The PDK used here is ASAP7 with modified .lib files: the timing, capacitance and power values were changed, while the .lef, .gds and wire RC files are unchanged. All results below are for the modified .lib, and differ from what the original PDK gives.

[src/rtl/slot_pkg.sv]
// +----------------------------------------------------------------------+
// | slot_pkg : shared sizes and types for the dual-dispatch slot tracker |
// | Revision : 1.0                                                       |
// +----------------------------------------------------------------------+
`default_nettype none

package slot_pkg;

   localparam int SLOTS = 4;
   localparam int IDX_W = 3;

   typedef logic [IDX_W-1:0] slot_idx_t;
   typedef logic [SLOTS-1:0] slot_vec_t;

   localparam slot_idx_t NONE = 3'd4;

endpackage : slot_pkg

`default_nettype wire

[src/rtl/find_index.sv]
// +----------------------------------------------------------------------+
// | find_index : lowest and second-lowest zero bit of a 4-bit vector     |
// | Revision   : 1.0                                                     |
// +----------------------------------------------------------------------+
`default_nettype none

module find_index
   import slot_pkg::*;
(
   input  logic [SLOTS-1:0] in,
   output logic [IDX_W-1:0] first0,
   output logic [IDX_W-1:0] second0
);

   // Scanning downward leaves the lowest zero in first0; each new hit
   // pushes the previous (higher) one into second0.
   always_comb begin
      first0  = NONE;
      second0 = NONE;
      for (int i = SLOTS - 1; i >= 0; i--) begin
         if (!in[i]) begin
            second0 = first0;
            first0  = slot_idx_t'(i);
         end
      end
   end

endmodule : find_index

`default_nettype wire

[src/rtl/slot_alloc.sv]
// +----------------------------------------------------------------------+
// | slot_alloc : 4-entry reservation slot tracker, two in-order grants   |
// | Revision   : 1.0                                                     |
// +----------------------------------------------------------------------+
`default_nettype none

module slot_alloc
   import slot_pkg::*;
#(
   parameter int CNT_W = 16
) (
   input  logic             clk,
   input  logic             rst,
   input  logic [1:0]       alloc_req,
   input  logic [SLOTS-1:0] free_mask,
   input  logic             flush,
   output logic [1:0]       alloc_gnt,
   output logic [IDX_W-1:0] alloc_idx0,
   output logic [IDX_W-1:0] alloc_idx1,
   output logic [SLOTS-1:0] busy_vec,
   output logic [2:0]       free_count,
   output logic             full,
   output logic             empty,
   output logic [CNT_W-1:0] stall_cycles,
   output logic             err_double_free
);

   slot_vec_t        r_busy;
   logic [CNT_W-1:0] r_stall;
   logic             r_err;

   slot_idx_t w_first0;
   slot_idx_t w_second0;
   logic      w_gnt0;
   logic      w_gnt1;
   slot_vec_t w_set;
   logic      w_dfree;
   logic      w_stall_inc;
   logic [2:0] w_free_count;

   find_index u_find_index (
      .in      (r_busy),
      .first0  (w_first0),
      .second0 (w_second0)
   );

   assign w_gnt0 = alloc_req[0] & (w_first0 != NONE) & ~flush & ~rst;
   assign w_gnt1 = alloc_req[1] & w_gnt0 & (w_second0 != NONE);

   always_comb begin
      w_set        = '0;
      w_free_count = '0;
      for (int i = 0; i < SLOTS; i++) begin
         w_set[i] = (w_gnt0 && (w_first0 == slot_idx_t'(i))) ||
                    (w_gnt1 && (w_second0 == slot_idx_t'(i)));
         w_free_count = w_free_count + {2'b00, ~r_busy[i]};
      end
   end

   assign w_dfree     = |(free_mask & ~r_busy);
   assign w_stall_inc = alloc_req[0] & ~w_gnt0 & ~flush;

   // Flush keeps the sticky error and the stall count; only rst clears them.
   always_ff @(posedge clk) begin
      if (rst) begin
         r_busy  <= '0;
         r_stall <= '0;
         r_err   <= 1'b0;
      end else if (flush) begin
         r_busy  <= '0;
      end else begin
         r_busy <= (r_busy & ~free_mask) | w_set;
         if (w_dfree) begin
            r_err <= 1'b1;
         end
         if (w_stall_inc && (r_stall != {CNT_W{1'b1}})) begin
            r_stall <= r_stall + 1'b1;
         end
      end
   end

   assign alloc_gnt       = {w_gnt1, w_gnt0};
   assign alloc_idx0      = w_gnt0 ? w_first0 : NONE;
   assign alloc_idx1      = w_gnt1 ? w_second0 : NONE;
   assign busy_vec        = r_busy;
   assign free_count      = w_free_count;
   assign full            = (r_busy == 4'b1111);
   assign empty           = (r_busy == 4'b0000);
   assign stall_cycles    = r_stall;
   assign err_double_free = r_err;

endmodule : slot_alloc

`default_nettype wire

[config.mk]
export PLATFORM = asap7
export DESIGN_NAME = slot_alloc
export DESIGN_NICKNAME = d
export VERILOG_FILES = /design/src/rtl/slot_pkg.sv /design/src/rtl/find_index.sv /design/src/rtl/slot_alloc.sv
export SDC_FILE = /design/constraint.sdc
export NUM_CORES = 1
export LEC_CHECK = 0
export CORE_AREA = 2 2 7 9.6
export CORNER = TC
export CTS_BUF_LIST = BUFx2_ASAP7_75t_R
export DETAILED_ROUTE_END_ITERATION = 7
export DIE_AREA = 0 0 9 11.6
export DONT_BUFFER_PORTS = 1
export HOLD_SLACK_MARGIN = 6.0
export PLACE_DENSITY = 0.7
export SYNTH_ARGS = -nofsm -noshare
export SYNTH_HDL_FRONTEND = slang
export SYNTH_SLANG_ARGS = --single-unit
export TC_NLDM_LIB_FILES = /design/modified/asap7sc7p5t_AO_RVT_TT_nldm_211120.lib /design/modified/asap7sc7p5t_INVBUF_RVT_TT_nldm_220122.lib /design/modified/asap7sc7p5t_OA_RVT_TT_nldm_211120.lib /design/modified/asap7sc7p5t_SIMPLE_RVT_TT_nldm_211120.lib /design/modified/asap7sc7p5t_SEQ_RVT_TT_nldm_220123.lib
[constraint.sdc]
# times in ps, capacitances in fF
create_clock -name clk -period 550 [get_ports clk]
set_input_delay 110 -clock clk [delete_from_list [all_inputs] [get_ports clk]]
set_output_delay 110 -clock clk [all_outputs]
set_load 2 [all_outputs]
[asap7_excerpts/config.mk]
# Excerpt of asap7/config.mk
# The design's config.mk overrides what is set with ?=.
export DONT_USE_CELLS          = *x1p*_ASAP7* *xp*_ASAP7*
export DONT_USE_CELLS          += SDF* ICG*
export IO_PLACER_H             ?= M4
export IO_PLACER_V             ?= M5
export MIN_ROUTING_LAYER       ?= M2
export MIN_CLK_ROUTING_LAYER   ?= M4
export MAX_ROUTING_LAYER       ?= M7
[asap7_excerpts/tech.lef]
# Excerpt of asap7/lef/asap7_tech_1x_201209.lef
LAYER M2
  TYPE ROUTING ;
  DIRECTION HORIZONTAL ;
  WIDTH 0.018 ;
  PITCH 0.045 0.036 ;
END M2
LAYER M3
  TYPE ROUTING ;
  DIRECTION VERTICAL ;
  PITCH 0.036 ;
  WIDTH 0.018 ;
END M3
LAYER M4
  TYPE ROUTING ;
  DIRECTION HORIZONTAL ;
  PITCH 0.048 ;
  WIDTH 0.024 ;
END M4
LAYER M5
  TYPE ROUTING ;
  DIRECTION VERTICAL ;
  PITCH 0.048 ;
  WIDTH 0.024 ;
END M5
LAYER M6
  TYPE ROUTING ;
  DIRECTION HORIZONTAL ;
  PITCH 0.064 ;
  WIDTH 0.032 ;
END M6
LAYER M7
  TYPE ROUTING ;
  DIRECTION VERTICAL ;
  PITCH 0.064 ;
  WIDTH 0.032 ;
  TYPE ROUTING ;
  DIRECTION VERTICAL ;
END M7
# Excerpt of asap7/lef/asap7sc7p5t_28_R_1x_220121a.lef
SITE asap7sc7p5t
  CLASS CORE ;
  SIZE 0.054 BY 0.270 ;
END asap7sc7p5t
[asap7_excerpts/setRC.tcl]
# Excerpt of asap7/setRC.tcl
# Resistance in kohm and capacitance in fF, per um of wire. Final timing uses extracted values instead.
set_layer_rc -layer M2 -resistance 4.62311E-02 -capacitance 1.84542E-01
set_layer_rc -layer M3 -resistance 3.63251E-02 -capacitance 1.53955E-01
set_layer_rc -layer M4 -resistance 2.03083E-02 -capacitance 1.89434E-01
set_layer_rc -layer M5 -resistance 1.93005E-02 -capacitance 1.71593E-01
set_layer_rc -layer M6 -resistance 1.18619E-02 -capacitance 1.76146E-01
set_layer_rc -layer M7 -resistance 1.25311E-02 -capacitance 1.47030E-01
set_wire_rc -signal -resistance 3.23151E-02 -capacitance 1.73323E-01
set_wire_rc -clock -resistance 5.13971E-02 -capacitance 1.44549E-01
[asap7_excerpts/modified/cells.lib]
/* modified .lib (not the original values) */
/* Excerpt of the modified library that the flow read. It holds, for a selection of cell families,
   the type with the most instances after synthesis of run 1. Some cells of the worst setup path
   after layout of run 1 are included. Some of that path's arcs have their delay table, with only
   the index points near the path's slews and loads. The other tables are samples, cut to their
   first index points. All files have the units and conditions of the first. Other cells, attributes
   and tables are omitted. */
/* /design/modified/asap7sc7p5t_AO_RVT_TT_nldm_211120.lib (modified) */
library (asap7sc7p5t_AO_RVT_TT_nldm_211120) {
  delay_model : table_lookup;
  capacitive_load_unit (1,ff);
  leakage_power_unit : "1pW";
  time_unit : "1ps";
  voltage_unit : "1V";
  input_threshold_pct_fall : 50;
  input_threshold_pct_rise : 50;
  nom_voltage : 0.7;
  output_threshold_pct_fall : 50;
  output_threshold_pct_rise : 50;
  slew_lower_threshold_pct_fall : 10;
  slew_lower_threshold_pct_rise : 10;
  slew_upper_threshold_pct_fall : 90;
  slew_upper_threshold_pct_rise : 90;
  lu_table_template (delay_template_7x7_x1) {
    variable_1 : input_net_transition;
    variable_2 : total_output_net_capacitance;
  }
  cell (AO21x1_ASAP7_75t_R) {
    area : 0.08748;
    leakage_power () {
      value : 105.56;
    }
    pin (Y) {
      direction : output;
      function : "(A1 * A2) + (B)";
      timing () {
        related_pin : "A2";
        timing_sense : positive_unate;
        timing_type : combinational;
        cell_fall (delay_template_7x7_x1) {
          index_1 ("80, 160");
          index_2 ("0.72, 1.44, 2.88");
          values ( \
            "30.2158, 33.008, 37.7136", \
            "38.3603, 41.3564, 46.2034" \
          );
        }
      }
    }
    pin (A1) {
      direction : input;
      capacitance : 0.695031;
    }
    pin (A2) {
      direction : input;
      capacitance : 0.712525;
    }
    pin (B) {
      direction : input;
      capacitance : 0.713421;
    }
  }
}
/* /design/modified/asap7sc7p5t_INVBUF_RVT_TT_nldm_220122.lib (modified) */
library (asap7sc7p5t_INVBUF_RVT_TT_nldm_211120) {
  lu_table_template (delay_template_7x7_x1) {
    variable_1 : input_net_transition;
    variable_2 : total_output_net_capacitance;
  }
  power_lut_template (power_template_7x7_x1) {
    variable_1 : input_transition_time;
    variable_2 : total_output_net_capacitance;
  }
  cell (BUFx2_ASAP7_75t_R) {
    area : 0.0729;
    leakage_power () {
      value : 133.697;
    }
    pin (Y) {
      direction : output;
      function : "A";
      timing () {
        related_pin : "A";
        timing_sense : positive_unate;
        timing_type : combinational;
        cell_rise (delay_template_7x7_x1) {
          index_1 ("5, 10, 20");
          index_2 ("1.44, 2.88, 5.76");
          values ( \
            "14.911, 17.8304, 23.0911", \
            "16.4762, 19.3343, 24.6914", \
            "19.3207, 22.1981, 27.4355" \
          );
        }
      }
    }
    pin (A) {
      direction : input;
      capacitance : 0.657163;
    }
  }
  cell (INVx1_ASAP7_75t_R) {
    area : 0.04374;
    leakage_power () {
      value : 49.1124;
    }
    pin (Y) {
      direction : output;
      function : "!A";
      timing () {
        related_pin : "A";
        timing_sense : negative_unate;
        timing_type : combinational;
        cell_rise (delay_template_7x7_x1) {
          index_1 ("5, 10, 20, 40, 80");
          index_2 ("1.44, 2.88, 5.76, 11.52");
          values ( \
            "8.6603, 13.7064, 23.7385, 43.7282", \
            "10.222, 15.2354, 25.2894, 45.2685", \
            "13.4364, 18.6248, 28.5626, 48.4368", \
            "18.2148, 24.8478, 35.1665, 55.0114", \
            "24.7485, 34.0918, 47.8012, 68.5988" \
          );
        }
      }
      internal_power () {
        related_pin : "A";
        rise_power (power_template_7x7_x1) {
          index_1 ("5, 10, 20");
          index_2 ("0.72, 1.44, 2.88");
          values ( \
            "0.133734, 0.137233, 0.139597", \
            "0.127861, 0.131162, 0.132173", \
            "0.125802, 0.127888, 0.132036" \
          );
        }
      }
    }
    pin (A) {
      direction : input;
      capacitance : 0.799707;
    }
  }
}
/* /design/modified/asap7sc7p5t_OA_RVT_TT_nldm_211120.lib (modified) */
library (asap7sc7p5t_OA_RVT_TT_nldm_211120) {
  lu_table_template (delay_template_7x7_x1) {
    variable_1 : input_net_transition;
    variable_2 : total_output_net_capacitance;
  }
  cell (OA21x2_ASAP7_75t_R) {
    area : 0.10206;
    leakage_power () {
      value : 184.935;
    }
    pin (Y) {
      direction : output;
      function : "(A1 * B) + (A2 * B)";
      timing () {
        related_pin : "A1";
        timing_sense : positive_unate;
        timing_type : combinational;
        cell_rise (delay_template_7x7_x1) {
          index_1 ("5, 10");
          index_2 ("1.44, 2.88, 5.76");
          values ( \
            "12.2002, 14.3334, 18.0357", \
            "13.0799, 15.2116, 18.9094" \
          );
        }
      }
    }
    pin (A1) {
      direction : input;
      capacitance : 0.654527;
    }
    pin (A2) {
      direction : input;
      capacitance : 0.690171;
    }
    pin (B) {
      direction : input;
      capacitance : 0.675732;
    }
  }
}
/* /design/modified/asap7sc7p5t_SIMPLE_RVT_TT_nldm_211120.lib (modified) */
library (asap7sc7p5t_SIMPLE_RVT_TT_nldm_211120) {
  lu_table_template (delay_template_7x7_x1) {
    variable_1 : input_net_transition;
    variable_2 : total_output_net_capacitance;
  }
  power_lut_template (power_template_7x7_x1) {
    variable_1 : input_transition_time;
    variable_2 : total_output_net_capacitance;
  }
  cell (AND3x1_ASAP7_75t_R) {
    area : 0.08748;
    pin (Y) {
      direction : output;
      function : "(A * B * C)";
      timing () {
        related_pin : "C";
        timing_sense : positive_unate;
        timing_type : combinational;
        cell_fall (delay_template_7x7_x1) {
          index_1 ("5, 10, 20, 40");
          index_2 ("2.88, 5.76");
          values ( \
            "17.3554, 24.5516", \
            "18.756, 25.9429", \
            "21.3673, 28.573", \
            "25.7185, 32.9477" \
          );
        }
      }
    }
    pin (A) {
      direction : input;
      capacitance : 0.654628;
    }
    pin (B) {
      direction : input;
      capacitance : 0.613847;
    }
    pin (C) {
      direction : input;
      capacitance : 0.613042;
    }
  }
  cell (AND4x1_ASAP7_75t_R) {
    area : 0.10206;
    leakage_power () {
      value : 94.8916;
    }
    pin (Y) {
      direction : output;
      function : "(A * B * C * D)";
      internal_power () {
        related_pin : "D";
        rise_power (power_template_7x7_x1) {
          index_1 ("5, 10");
          index_2 ("0.72, 1.44, 2.88");
          values ( \
            "0.0774648, 0.0802076, 0.0837913", \
            "0.0750174, 0.0776836, 0.0812074" \
          );
        }
      }
    }
    pin (A) {
      direction : input;
      capacitance : 0.660028;
    }
    pin (B) {
      direction : input;
      capacitance : 0.613298;
    }
    pin (C) {
      direction : input;
      capacitance : 0.609727;
    }
    pin (D) {
      direction : input;
      capacitance : 0.630235;
    }
  }
  cell (FAx1_ASAP7_75t_R) {
    area : 0.20412;
    leakage_power () {
      value : 282.211;
    }
    pin (CON) {
      direction : output;
      function : "(!A * !B) + (!A * !CI) + (!B * !CI)";
    }
    pin (SN) {
      direction : output;
      function : "(A * B * !CI) + (A * !B * CI) + (!A * B * CI) + (!A * !B * !CI)";
      timing () {
        related_pin : "A";
        timing_sense : non_unate;
        timing_type : combinational;
        cell_fall (delay_template_7x7_x1) {
          index_1 ("40, 80, 160");
          index_2 ("2.88, 5.76");
          values ( \
            "70.5969, 113.709", \
            "78.711, 122.083", \
            "92.5408, 138.232" \
          );
        }
      }
    }
    pin (A) {
      direction : input;
      capacitance : 1.57119;
    }
    pin (B) {
      direction : input;
      capacitance : 1.71717;
    }
    pin (CI) {
      direction : input;
      capacitance : 1.28524;
    }
  }
  cell (NAND2x1_ASAP7_75t_R) {
    area : 0.08748;
    leakage_power () {
      value : 110.395;
    }
    pin (Y) {
      direction : output;
      function : "(!A) + (!B)";
      timing () {
        related_pin : "A";
        timing_sense : negative_unate;
        timing_type : combinational;
        cell_rise (delay_template_7x7_x1) {
          index_1 ("5, 10, 20");
          index_2 ("0.72, 1.44");
          values ( \
            "9.33939, 12.0072", \
            "10.8833, 13.6386", \
            "14.1756, 16.879" \
          );
        }
      }
    }
    pin (A) {
      direction : input;
      capacitance : 1.0793;
    }
    pin (B) {
      direction : input;
      capacitance : 1.07946;
    }
  }
  cell (NOR2x1_ASAP7_75t_R) {
    area : 0.08748;
    leakage_power () {
      value : 101.758;
    }
    pin (Y) {
      direction : output;
      function : "(!A * !B)";
      timing () {
        related_pin : "A";
        timing_sense : negative_unate;
        timing_type : combinational;
        cell_rise (delay_template_7x7_x1) {
          index_1 ("5, 10, 20");
          index_2 ("0.72, 1.44");
          values ( \
            "7.21701, 9.39869", \
            "8.38622, 10.5851", \
            "10.2426, 12.6894" \
          );
        }
      }
    }
    pin (A) {
      direction : input;
      capacitance : 1.07146;
    }
    pin (B) {
      direction : input;
      capacitance : 1.08838;
    }
  }
  cell (OR4x1_ASAP7_75t_R) {
    area : 0.10206;
    leakage_power () {
      value : 109.257;
    }
    pin (Y) {
      direction : output;
      function : "(A) + (B) + (C) + (D)";
      timing () {
        related_pin : "A";
        timing_sense : positive_unate;
        timing_type : combinational;
        cell_rise (delay_template_7x7_x1) {
          index_1 ("5, 10, 20");
          index_2 ("0.72, 1.44");
          values ( \
            "9.04265, 11.0967", \
            "10.1782, 12.2225", \
            "12.1312, 14.1767" \
          );
        }
      }
    }
    pin (A) {
      direction : input;
      capacitance : 0.524634;
    }
    pin (B) {
      direction : input;
      capacitance : 0.485632;
    }
    pin (C) {
      direction : input;
      capacitance : 0.482044;
    }
    pin (D) {
      direction : input;
      capacitance : 0.499164;
    }
  }
  cell (XNOR2x2_ASAP7_75t_R) {
    area : 0.16038;
    leakage_power () {
      value : 260.191;
    }
    pin (Y) {
      direction : output;
      function : "(A * B) + (!A * !B)";
      timing () {
        related_pin : "A";
        timing_sense : positive_unate;
        timing_type : combinational;
        when : "B";
        cell_rise (delay_template_7x7_x1) {
          index_1 ("5, 10, 20");
          index_2 ("1.44, 2.88, 5.76");
          values ( \
            "21.6738, 25.3315, 31.6131", \
            "22.8165, 26.4738, 32.7566", \
            "25.0416, 28.6868, 34.9462" \
          );
        }
      }
    }
    pin (A) {
      direction : input;
      capacitance : 1.04074;
    }
    pin (B) {
      direction : input;
      capacitance : 1.00617;
    }
  }
}
/* /design/modified/asap7sc7p5t_SEQ_RVT_TT_nldm_220123.lib (modified) */
library (asap7sc7p5t_SEQ_RVT_TT_nldm_220123) {
  lu_table_template (delay_template_7x7) {
    variable_1 : input_net_transition;
    variable_2 : total_output_net_capacitance;
  }
  power_lut_template (passive_power_template_7x1) {
    variable_1 : input_transition_time;
  }
  cell (DFFHQNx1_ASAP7_75t_R) {
    area : 0.2916;
    leakage_power () {
      value : 362.984;
    }
    pin (QN) {
      direction : output;
      function : "IQN";
      timing () {
        related_pin : "CLK";
        timing_sense : non_unate;
        timing_type : rising_edge;
        cell_fall (delay_template_7x7) {
          index_1 ("20, 40");
          index_2 ("5.76, 11.52");
          values ( \
            "52.705, 66.9423", \
            "56.5897, 70.8375" \
          );
        }
      }
    }
    pin (CLK) {
      direction : input;
      capacitance : 0.52221;
      internal_power () {
        when : "(!D * !QN)";
        fall_power (passive_power_template_7x1) {
          index_1 ("5, 10, 20");
          values ( \
            "0.430378, 0.427804, 0.423379" \
          );
        }
      }
    }
    pin (D) {
      direction : input;
      capacitance : 0.614704;
    }
    ff (IQN,IQNN) {
      clocked_on : "CLK";
      next_state : "!D";
    }
  }
}
Results with the modified .lib:
* Cells and area after synthesis of run 1, for the excerpt's cell types
** Instances and area
- INVx1 :: number 30, area of all instances 1.312 um2
- DFFHQNx1 :: number 21, area of all instances 6.124 um2
- AND4x1 :: number 10, area of all instances 1.021 um2
- AND3x1 :: number 10, area of all instances 0.875 um2
- OA21x2 :: number 9, area of all instances 0.919 um2
- OR4x1 :: number 8, area of all instances 0.816 um2
- NOR2x1 :: number 8, area of all instances 0.700 um2
- XNOR2x2 :: number 5, area of all instances 0.802 um2
- BUFx2 :: number 5, area of all instances 0.364 um2
- AO21x1 :: number 4, area of all instances 0.350 um2
- NAND2x1 :: number 3, area of all instances 0.262 um2
- FAx1 :: number 1, area of all instances 0.204 um2
- other types (19) :: number 44, area of all instances 5.409 um2
- all cells :: number 158, area of all instances 19.158 um2

* Worst setup path after layout of run 1, arc by arc
With extracted wires. A load is pins plus wire; the timer also models wire resistance, so a delay can differ from the table's value at that load.
** Start of the path
- Kind :: register -> output
- Clock arrival at the launching flip-flop :: 42.3 ps
** Arcs
- DFFHQNx1 :: timing arc CLK -> QN, edges rise -> fall, input wire delay 0.0 ps, slew at the input 33.7 ps, fanout 8, load 7.07 fF, arc delay 58.3 ps, arrival at the output 100.5 ps
- INVx1 :: timing arc A -> Y, edges fall -> rise, input wire delay 0.4 ps, slew at the input 44.2 ps, fanout 8, load 8.69 fF, arc delay 46.4 ps, arrival at the output 147.3 ps
- FAx1 :: timing arc A -> SN, edges rise -> fall, input wire delay 0.6 ps, slew at the input 74.6 ps, fanout 3, load 3.41 fF, arc delay 84.9 ps, arrival at the output 232.8 ps
- AO21x1 :: timing arc A2 -> Y, edges fall -> fall, input wire delay 0.2 ps, slew at the input 82.6 ps, fanout 3, load 2.07 fF, arc delay 35.3 ps, arrival at the output 268.3 ps
- AND3x1 :: timing arc C -> Y, edges fall -> fall, input wire delay 0.1 ps, slew at the input 17.8 ps, fanout 2, load 3.13 fF, arc delay 21.2 ps, arrival at the output 289.6 ps
- INVx1 :: timing arc A -> Y, edges fall -> rise, input wire delay 0.3 ps, slew at the input 19.6 ps, fanout 1, load 2.34 fF, arc delay 16.4 ps, arrival at the output 306.3 ps
** At the end point
- Arrival :: 306.6 ps
- Required time :: 440.0 ps
- Path slack :: 133.4 ps

Results with the modified .lib:
==> results of run 1 <==
==> metal layers <==
| layer | global-route usage (%) | routed length (um) |
|---|---|---|
| M7 | 0 | 0 |
| M6 | 0 | 0 |
| M5 | 2.61 | 29 |
| M4 | 3.97 | 74 |
| M3 | 9.60 | 202 |
| M2 | 7.28 | 112 |
==> layout by cell type (no fill, tap or decap), types with 3 or more instances in the layout <==
| master | synthesis | layout |
|---|---|---|
| AO22x1 | 3 | 3 |
| BUFx2 | 5 | 4 |
| XNOR2x2 | 5 | 5 |
| INVx1 | 30 | 30 |
| AND3x1 | 10 | 10 |
| DFFHQNx1 | 21 | 21 |
| OA211x2 | 3 | 3 |
| OR4x1 | 8 | 8 |
| OA21x2 | 9 | 9 |
| AND4x1 | 10 | 10 |
| OR3x1 | 3 | 3 |
| AND2x2 | 10 | 10 |
| AO21x1 | 4 | 4 |
| AOI21x1 | 3 | 3 |
| NAND2x1 | 3 | 3 |
| XNOR2x1 | 3 | 3 |
| NOR2x1 | 8 | 8 |
==> sequential cells by signal (all words and copies together) (netlist names) <==
name / cells
busy_vec: 4
err_double_free: 1
stall_cycles: 16
==> through the flow <==
stage	utilization (%)	hold slack, ps
6_report	56.5	45.5
5_1_grt	56.5	47.2
4_1_cts	56.5	45.3
3_5_place_dp	55.7	45.5
3_3_place_gp	55.7	45.7
2_1_floorplan	-	44.3
==> worst max-delay path, stage by stage, from the launching register on <==
cell      delay, ps
DFFHQNx1         58
INVx1            46
FAx1             85
AO21x1           35
AND3x1           21
INVx1            16
==> kinds of logic (layout without fill, tap and decap cells) <==
group	count (synthesis)	in the layout	share of synthesized area, %
compound gates	30	30	19.0
simple gates	57	57	28.5
xor+xnor	10	10	8.60
buf+inv	39	34	10.9
fa+ha+maj	1	1	1.07
flops	21	21	32.0
==> power by group through the flow <==
stage / Sequential (mW) / Clock (mW) / Combinational, mW
final: 0.0350 / 0.0229 / 0.00808
after global routing: 0.0350 / 0.0247 / 0.00849
after CTS: 0.0350 / 0.0234 / 0.00819
after detailed placement: 0.0365 / 0 / 0.00814
after global placement: 0.0365 / 0 / 0.00807
after floorplan: 0.0360 / 0 / 0.00913
==> area by class of cell <==
| cell class | count | area share (%) |
|---|---|---|
| clock buffer | 4 | 1.44 |
| inverter | 30 | 6.48 |
| multi-input combinational | 98 | 54.1 |
| sequential | 21 | 30.2 |
| tap | 54 | 7.78 |
==> synthesized netlist by cell type, drive strengths merged <==
library cell	count	area (um^2)
OR4	8	0.816
AO211	1	0.233
DFFHQN	21	6.12
XNOR2	8	1.33
INV	30	1.31
AO32	1	0.117
OR3	3	0.262
BUF	9	0.773
XOR2	2	0.321
NAND2	3	0.262
AOI21	3	0.350
AND3	10	0.875
OA21	9	0.919
OR5	1	0.117
FA	1	0.204
AOI221	1	0.204
OA211	3	0.350
AO21	4	0.350
AOI211	2	0.350
OR2	1	0.0875
AOI22	1	0.146
AND2	10	0.875
NOR2	8	0.700
NOR3	2	0.321
OAI21	2	0.233
AO22	3	0.394
AND4	11	1.14
==> worst min-delay path by stage <==
| stage | start | endpoint | slack [ps] | cells after the start |
|---|---|---|---|---|
| floorplan | stall_cycles[11] | stall_cycles[11] | 44 | 1 |
| global placement | stall_cycles[11] | stall_cycles[11] | 46 | 1 |
| detailed placement | stall_cycles[11] | stall_cycles[11] | 46 | 1 |
| CTS | stall_cycles[11] | stall_cycles[11] | 45 | 1 |
| global route | stall_cycles[11] | stall_cycles[11] | 47 | 1 |
| finish | stall_cycles[15] | stall_cycles[15] | 45 | 2 |
==> summary.txt, run 1 <==
Share of synthesized area occupied by flip-flops and latches = 32.0%
Fill count = 185
Post-Syn Instances = 158
Number of violations reported at the end of detailed-routing iteration 0 = 6
RSZ-0062 raised after global routing = false
Slew Limit Headroom = 70.4%
Worst setup SP type = register
Per-cell via count in the routed design = 6.50
# diodes = 0
Arrival time reported for the critical path endpoint = 307 ps
Source-to-sink clock delay at the later pin of the worst-skew pair = 42 ps
Total Power = 0.0660 mW
Internal power component = 0.0453 mW
Multi-input combinational cell area = 10.9 um^2
Buffers added on ports = 0
End of the worst register-to-register path = busy_vec[2]
Final net count = 164
Area of the core region = 35.8 um^2
Number of buffers added by the clock tree synthesis step = 3
Biggest fanout along the worst timing path = 8
Sw Share = 31.4%
Maximum ir drop on the vdd rail = 1130 uV
Leak pwr = 20.2 nW
Max-capacitance violation count = 0
Critical Path Source = busy_vec[0]
Worst-case clock skew = 3.85 ps
CTS H-tree depth = 1
Wire length after detailed routing = 419 um
Area of the mapped netlist = 19.2 um^2
Origin of the critical flop-to-flop path = busy_vec[0]
CTS sink count = 21
Placed wire-length estimate = 338 um
Share of total power in combinational logic = 12.2%
Horizontal die dimension = 9 um
Drt pass-1 iters = 4
Capturing element type of the critical path = output pin
Buffer type at the clock tree root = BUFx2
Share of post-route cells with drive strength above 1 = 23.5%
Die outline area = 104 um^2
Initial Util = 53.5%
All-Layer GR Usage = 4.77%
Number of global-route vias before repair = 1,272
Design area = 20.3 um^2
Flop-to-flop setup slack = 259 ps
Final-layout setup total negative slack = 0 ps
Fmax = 2400 MHz
Fin worst setup slack = 133 ps
Sequential Area = 6.12 um^2
Number of placed instances, taps included = 203
TritonCTS clock tree = built
WS Path Type = register to output pin
Area post-placement = 20.0 um^2
Worst setup slack before clock tree synthesis = 185 ps
Post-CTS setup repair buffer count = 0
Setup-violating endpoint count in the final report = 0
Vias = 1,345
Number of warnings printed during yosys synthesis = 1
Fin. Hold Viols = 0
Post-Synthesis Net Count = 168
Share of the cycle needed by the critical path after routing = 75.7%
Final critical path time including I/O delays and setup = 417 ps
Number of max-slew violations in the final report = 0
FF+latch count, synth = 21
Max Buffers Root-to-Sink = 2
Number of rows in the core area = 27
Clock transition at the registers of the reported paths = 34 ps
Distinct cells, synth = 31
Type of the tightest min-delay check = register to register
Crit path required time = 440 ps
Capturing instance or port of the critical path = alloc_idx1[2]
Post-route non-filler standard cell count = 207
Pin count of the biggest net entering global routing = 15
WL per Instance = 2.02 um
Clock share of power = 34.7%
Resize count post-CTS = 0
Switching power of the nets = 0.0207 mW
Antenna-violating nets left = 0
Register-to-Register Path Depth = 6
Result of the run = finished clean
Final GP Congestion = 0.602
Height of the chip = 11.6 um
Area Growth Syn to Fin = 5.71%
DR DRC count = 0
Power per standard cell area = 3260 nW/um^2
Overflow after GRT = 0
Count of hold buffers inserted by post-cts repair = 0
I/O pin count = 43
First-pass GRT wire length = 636 um
Tightest Pin Transition = 94.6 ps
Post-synthesis area per instance = 0.121 um^2
Sequential share of power = 53.0%
Note: power is estimated with default switching activity, not from simulation.
==> run 2, diff against run 1 <==
--- a/config.mk
+++ b/config.mk
@@ -12,7 +12,7 @@
 export DIE_AREA = 0 0 9 11.6
 export DONT_BUFFER_PORTS = 1
 export HOLD_SLACK_MARGIN = 6.0
-export PLACE_DENSITY = 0.7
+export PLACE_DENSITY = 0.73
 export SYNTH_ARGS = -nofsm -noshare
 export SYNTH_HDL_FRONTEND = slang
 export SYNTH_SLANG_ARGS = --single-unit
==> constraint.sdc (replaced) <==
# times in ps, capacitances in fF
create_clock -name clk -period 360 [get_ports clk]
set_input_delay 72 -clock clk [delete_from_list [all_inputs] [get_ports clk]]
set_output_delay 72 -clock clk [all_outputs]
set_load 2 [all_outputs]
Results with the modified .lib:
==> run 2 against run 1 <==
Effect of this change: first-iteration DRC count stayed put; flip-flop and latch count did not move; power grew 53%; clock power rose by 52%; sequential power increased by 52%; largest power group unchanged.
==> summary.txt, run 2 (same netlist as run 1, synthesis figures left out) <==
Height of the chip = 11.6 um (unchanged)
Biggest fanout along the worst timing path = 7 (-1)
Cell-by-cell trace of the critical path = INVx1 -> FAx1 -> BUFx3 -> AO21x1 -> AND3x1 -> INVx1
Clock transition at the registers of the reported paths = 33 ps (about the same)
CTS H-tree depth = 1 (unchanged)
Worst setup SP type = register
End of the worst register-to-register path = busy_vec[2]
Pin count of the biggest net entering global routing = 15 (unchanged)
Number of global-route vias before repair = 1,315 (+3.4%)
Fill count = 206 (+11%)
Worst-case clock skew = 3.78 ps (-0.0703 ps)
Number of rows in the core area = 27 (unchanged)
Fin. Hold Viols = 0 (unchanged)
Max Buffers Root-to-Sink = 2 (unchanged)
Die outline area = 104 um^2 (unchanged)
Worst path slowest cell = DFFHQNx1
Setup-violating endpoint count in the final report = 0 (unchanged)
Arrival time reported for the critical path endpoint = 270 ps (-36 ps)
Min-Delay Startpoint = rst
TritonCTS clock tree = built
Leak pwr = 20.7 nW (+2.3%)
Resize count post-CTS = 0 (unchanged)
Number of flip-flops in the largest register = 16 (unchanged)
Horizontal die dimension = 9 um (unchanged)
Wire length after detailed routing = 407 um (-2.9%)
CP most frequent cell = INVx1
Number of buffers added by the clock tree synthesis step = 3 (unchanged)
Worst stage delay on the critical path = 53 ps (-32 ps)
Buffers added on ports = 0 (unchanged)
Number of violations reported at the end of detailed-routing iteration 0 = 6 (unchanged)
Share of the cycle needed by the critical path after routing = 95.1%
Leading cell types in the layout, fill and taps excluded = INVx1, DFFHQNx1, AND4x1, AND3x1, AND2x2
Area of the core region = 35.8 um^2 (unchanged)
Sequential Area = 6.12 um^2 (unchanged)
RSZ-0062 raised after global routing = false
Area Growth Syn to Fin = 7.08%
Overflow after GRT = 0 (unchanged)
Placed wire-length estimate = 334 um (-1.3%)
WS Path Type = register to output pin
Fin worst setup slack = 17.7 ps (-116 ps)
Share of post-route cells with drive strength above 1 = 25.0% (+1.5 points)
Power per standard cell area = 4940 nW/um^2 (+51%)
Crit path required time = 288 ps (-152 ps)
Initial Util = 53.5% (unchanged)
Vias = 1,378 (+2.5%)
Most common cell after layout, fill and taps aside = INVx1
Buffer type at the clock tree root = BUFx2
Number of buffer and inverter stages on the critical path = 3 (+1)
Drt pass-1 iters = 4 (unchanged)
Final net count = 167 (+1.8%)
Register-to-Register Path Depth = 7 (+1)
Post-CTS setup repair buffer count = 1 (+1)
Maximum ir drop on the vdd rail = 2570 uV (+130%)
Antenna-violating nets left = 0 (unchanged)
Final GP Congestion = 0.543 (-9.8%)
Worst setup slack before clock tree synthesis = 50.1 ps (-135 ps)
Source-to-sink clock delay at the later pin of the worst-skew pair = 42 ps (about the same)
Multi-input combinational cell area = 10.9 um^2 (unchanged)
Type of the tightest min-delay check = input port to register
Count of hold buffers inserted by post-cts repair = 0 (unchanged)
All-Layer GR Usage = 4.54% (-0.23 points)
Result of the run = finished clean
CTS sink count = 21 (unchanged)
Family of cells with the greatest summed delay on the critical path = buffers and inverters
Per-cell via count in the routed design = 6.56 (+0.99%)
WL per Instance = 1.94 um (-4.3%)
Min-Delay Path Depth = 1 (-1)
Final-layout setup total negative slack = 0 ps (unchanged)
Tightest Pin Transition = 96.1 ps (+1.45 ps)
I/O pin count = 43 (unchanged)
DR DRC count = 0 (unchanged)
First-pass GRT wire length = 616 um (-3.1%)
Final critical path time including I/O delays and setup = 342 ps
Fmax = 2920 MHz
Max-capacitance violation count = 0 (unchanged)
# diodes = 0 (unchanged)
Slew Limit Headroom = 70.0% (-0.45 points)
Flop-to-flop setup slack = 112 ps (-147 ps)
Capturing element type of the critical path = output pin
Number of max-slew violations in the final report = 0 (unchanged)
Origin of the critical flop-to-flop path = busy_vec[3]
WHS Endpoint = stall_cycles[15]
[run 2: cell count changes in the layout (fill, tap and decap cells not counted)]
| cell | previous run | this run |
|---|---|---|
| BUFx3 | 0 | 3 |
[run 2: worst max path at each step]
stage,start,cells past startpoint,slack (ps),endpoint
after floorplan,busy_vec[1],6,59,alloc_gnt[1]
after global placement,busy_vec[3],5,55,alloc_idx1[2]
after detailed placement,busy_vec[3],5,50,alloc_idx1[2]
after CTS,busy_vec[3],6,17,alloc_idx1[2]
after global routing,busy_vec[3],6,8,alloc_idx1[2]
final,busy_vec[3],6,18,alloc_idx1[2]
[run 2: layout make-up]
| type | count | share of cell area [%] |
|---|---|---|
| Inverter | 30 | 6.40 |
| Timing Repair Buffer | 3 | 1.28 |
| Sequential cell | 21 | 29.9 |
| Clock buffer | 4 | 1.42 |
| Multi-Input combinational cell | 98 | 53.4 |
| Tap cell | 54 | 7.68 |
[run 2: worst register-to-register path, stage by stage (launching register included)]
cell and delay, ps:
DFFHQNx1 53, INVx1 35, FAx1 51, BUFx3 24, AO21x1 23, AND4x1 16
OR4x1 25, OA211x2 21
[run 2: stage by stage]
| step | util [%] | hold slack, ps | instances | instance area (um^2) | total power, mW |
|---|---|---|---|---|---|
| after floorplan | - | 44.3 | 158 | 19.2 | 0.0689 |
| after CTS | 57.3 | 22.6 | 210 | 20.5 | 0.102 |
| after detailed placement | 56.2 | 46.5 | 205 | 20.1 | 0.0686 |
| after global placement | 56.2 | 46.1 | 205 | 20.1 | 0.0686 |
| final | 57.3 | 23.2 | 210 | 20.5 | 0.101 |
| after global routing | 57.3 | 20.7 | 210 | 20.5 | 0.105 |
[run 2: routing by layer]
| metal | wire length [um] | GRT usage (%) | vias up |
|---|---|---|---|
| M1 | - | - | 523 |
| M3 | 192 | 9.15 | 115 |
| M2 | 113 | 6.92 | 716 |
| M7 | 0 | 0 | - |
| M5 | 28 | 2.38 | 0 |
| M6 | 0 | 0 | 0 |
| M4 | 73 | 3.89 | 24 |
[run 2: power by group]
group / switching (mW) / total [mW] / internal [mW] / leakage [nW]
logic: 0.00796 / 0.0135 / 0.00556 / 13.1
registers: 0.00109 / 0.0531 / 0.0521 / 7.29
clock network: 0.0223 / 0.0347 / 0.0123 / 0.267
total: 0.0314 / 0.101 / 0.0699 / 20.7
==> run 3, diff against run 2 <==
--- a/config.mk
+++ b/config.mk
@@ -5,14 +5,16 @@
 export SDC_FILE = /design/constraint.sdc
 export NUM_CORES = 1
 export LEC_CHECK = 0
-export CORE_AREA = 2 2 7 9.6
+export CELL_PAD_IN_SITES_DETAIL_PLACEMENT = 1
+export CELL_PAD_IN_SITES_GLOBAL_PLACEMENT = 1
+export CORE_AREA = 2 2 7.5 10.4
 export CORNER = TC
 export CTS_BUF_LIST = BUFx2_ASAP7_75t_R
 export DETAILED_ROUTE_END_ITERATION = 7
-export DIE_AREA = 0 0 9 11.6
+export DIE_AREA = 0 0 9.5 12.4
 export DONT_BUFFER_PORTS = 1
 export HOLD_SLACK_MARGIN = 6.0
-export PLACE_DENSITY = 0.73
+export PLACE_DENSITY_LB_ADDON = 0.1
 export SYNTH_ARGS = -nofsm -noshare
 export SYNTH_HDL_FRONTEND = slang
 export SYNTH_SLANG_ARGS = --single-unit
Results with the modified .lib:
==> run 3 against run 2 <==
Effect of this change: flip-flop and latch count unchanged; worst setup slack worse by 1.3 ps; non-clock buffer count did not move; maximum frequency fell by 0.37%; sequential power hardly changed; power up 0.89%; clock power rose by 2%; routed wire length increased by 7.1%; combinational power is essentially flat; hold slack worse by 1.6 ps; design area is 0.85% higher; largest power group unchanged; highest routed layer unchanged.
==> summary.txt, run 3 (same netlist as run 1, synthesis figures left out) <==
Result of the run = finished clean
Area Growth Syn to Fin = 7.99%
Final net count = 167 (unchanged)
Type of the tightest min-delay check = input port to register
Final GP Congestion = 0.546 (+0.53%)
Height of the chip = 12.4 um (+6.9%)
Biggest fanout along the worst timing path = 7 (unchanged)
Tightest Pin Transition = 96.7 ps (+0.616 ps)
Buffer type at the clock tree root = BUFx2
TritonCTS clock tree = built
# diodes = 0 (unchanged)
Overflow after GRT = 0 (unchanged)
DR DRC count = 0 (unchanged)
Number of flip-flops in the largest register = 16 (unchanged)
Flop-to-flop setup slack = 116 ps (+4 ps)
Worst-case clock skew = 3.98 ps (+0.203 ps)
Leading cell types in the layout, fill and taps excluded = INVx1, DFFHQNx1, AND4x1, AND3x1, AND2x2
Capturing instance or port of the critical path = free_count[1]
Area post-placement = 20.4 um^2 (+1.3%)
Fmax = 2910 MHz (-0.37%)
Pin count of the biggest net entering global routing = 15 (unchanged)
CTS sink count = 21 (unchanged)
Worst setup slack before clock tree synthesis = 68.3 ps (+18.2 ps)
WL per Instance = 2.02 um (+4.1%)
Fill count = 305 (+48%)
All-Layer GR Usage = 4.51% (-0.028 points)
Horizontal die dimension = 9.50 um (+5.6%)
Number of rows in the core area = 30 (+11%)
Worst setup SP type = register
Power per standard cell area = 4940 nW/um^2 (about the same)
Capturing element type of the critical path = output pin
CTS H-tree depth = 1 (unchanged)
Max Buffers Root-to-Sink = 2 (unchanged)
Share of the cycle needed by the critical path after routing = 95.4% (+0.35 points)
Crit path required time = 288 ps (about the same)
Origin of the critical flop-to-flop path = busy_vec[3]
Number of max-slew violations in the final report = 0 (unchanged)
Wire length after detailed routing = 436 um (+7.1%)
Vias = 1,358 (-1.5%)
Per-cell via count in the routed design = 6.29 (-4.2%)
WL M2 = 132 um (+17%)
Critical Path Source = busy_vec[3]
Clock transition at the registers of the reported paths = 35 ps (+2 ps)
First-pass GRT wire length = 680 um (+10%)
Fin worst setup slack = 16.4 ps (-1.27 ps)
Resize count post-CTS = 0 (unchanged)
End of the worst register-to-register path = busy_vec[2]
RSZ-0062 raised after global routing = false
Final critical path time including I/O delays and setup = 344 ps (+1.27 ps)
Most common cell after layout, fill and taps aside = INVx1
Post-CTS setup repair buffer count = 0 (-1)
WS Path Type = register to output pin
Number of buffers added by the clock tree synthesis step = 3 (unchanged)
Final-layout setup total negative slack = 0 ps (unchanged)
Hold Slack = 21.6 ps (-1.58 ps)
I/O pin count = 43 (unchanged)
Placed wire-length estimate = 367 um (+9.9%)
Antenna-violating nets left = 0 (unchanged)
Slew Limit Headroom = 69.8% (-0.19 points)
Drt pass-1 iters = 4 (unchanged)
Setup-violating endpoint count in the final report = 0 (unchanged)
Arrival time reported for the critical path endpoint = 272 ps (about the same)
Buffers added on ports = 0 (unchanged)
Initial Util = 43.8% (-9.7 points)
Count of hold buffers inserted by post-cts repair = 0 (unchanged)
Register-to-Register Path Depth = 6 (-1)
M4 WL = 50 um (-32%)
Design area = 20.7 um^2 (+0.85%)
Max-capacitance violation count = 0 (unchanged)
Fin. Hold Viols = 0 (unchanged)
Area of the core region = 43.7 um^2 (+22%)
Leak pwr = 20.7 nW (about the same)
Number of global-route vias before repair = 1,383 (+5.2%)
Die outline area = 118 um^2 (+13%)
Source-to-sink clock delay at the later pin of the worst-skew pair = 43 ps (about the same)
Maximum ir drop on the vdd rail = 2460 uV (-4.5%)
Routed wire length on M3 = 214 um (+11%)
Number of violations reported at the end of detailed-routing iteration 0 = 21 (+15)
Share of post-route cells with drive strength above 1 = 25.0% (unchanged)
[run 3: cell counts in the layout (fill, tap and decap cells not counted)]
Identical to the previous run, type by type.
[run 3: critical path, cell delays in order, from the launching register on]
cell and delay (ps):
DFFHQNx1 52, INVx1 39, FAx1 59, BUFx3 27
NAND2x1 11, XNOR2x2 40
[run 3: how the worst min path moves through the flow]
stage | endpoint | depth (start not counted) | slack, ps | start
2_1_floorplan | stall_cycles[11] | 1 | 44 | stall_cycles[11]
3_3_place_gp | stall_cycles[11] | 1 | 46 | stall_cycles[11]
3_5_place_dp | stall_cycles[11] | 1 | 46 | stall_cycles[11]
4_1_cts | stall_cycles[2] | 1 | 20 | rst
5_1_grt | stall_cycles[2] | 1 | 19 | rst
6_report | stall_cycles[2] | 1 | 22 | rst
[run 3: per-stage QoR]
stage / utilization [%] / power [mW] / cells
3_5_place_dp: 46.6 / 0.0692 / 212
3_3_place_gp: 46.6 / 0.0692 / 212
6_report: 47.3 / 0.102 / 216
5_1_grt: 47.3 / 0.106 / 216
4_1_cts: 47.3 / 0.103 / 216
2_1_floorplan: - / 0.0689 / 158
[run 3: layout make-up]
| type | count | area (um^2) | area share [%] |
|---|---|---|---|
| Tap cell | 60 | 1.75 | 8.46 |
| Clock buffer | 4 | 0.292 | 1.41 |
| Inverter | 30 | 1.31 | 6.34 |
| Sequential cell | 21 | 6.12 | 29.6 |
| Timing Repair Buffer | 3 | 0.262 | 1.27 |
| Multi-Input combinational cell | 98 | 10.9 | 52.9 |
[run 3: routing by layer]
| metal | vias to the layer above | share of wire, % | global-route usage, % |
|---|---|---|---|
| M1 | 523 | - | - |
| M7 | - | 0 | 0 |
| M5 | 0 | 8.7 | 2.65 |
| M6 | 0 | 0 | 0 |
| M3 | 90 | 49 | 9.76 |
| M2 | 715 | 30 | 6.87 |
| M4 | 30 | 11 | 2.71 |
[run 3: report_power, final]
part / total (mW) / internal (mW) / switching (mW) / leakage, nW
sequential: 0.0531 / 0.0520 / 0.00108 / 7.29
clock: 0.0355 / 0.0123 / 0.0232 / 0.267
combinational: 0.0136 / 0.00556 / 0.00804 / 13.1
total: 0.102 / 0.0699 / 0.0323 / 20.7
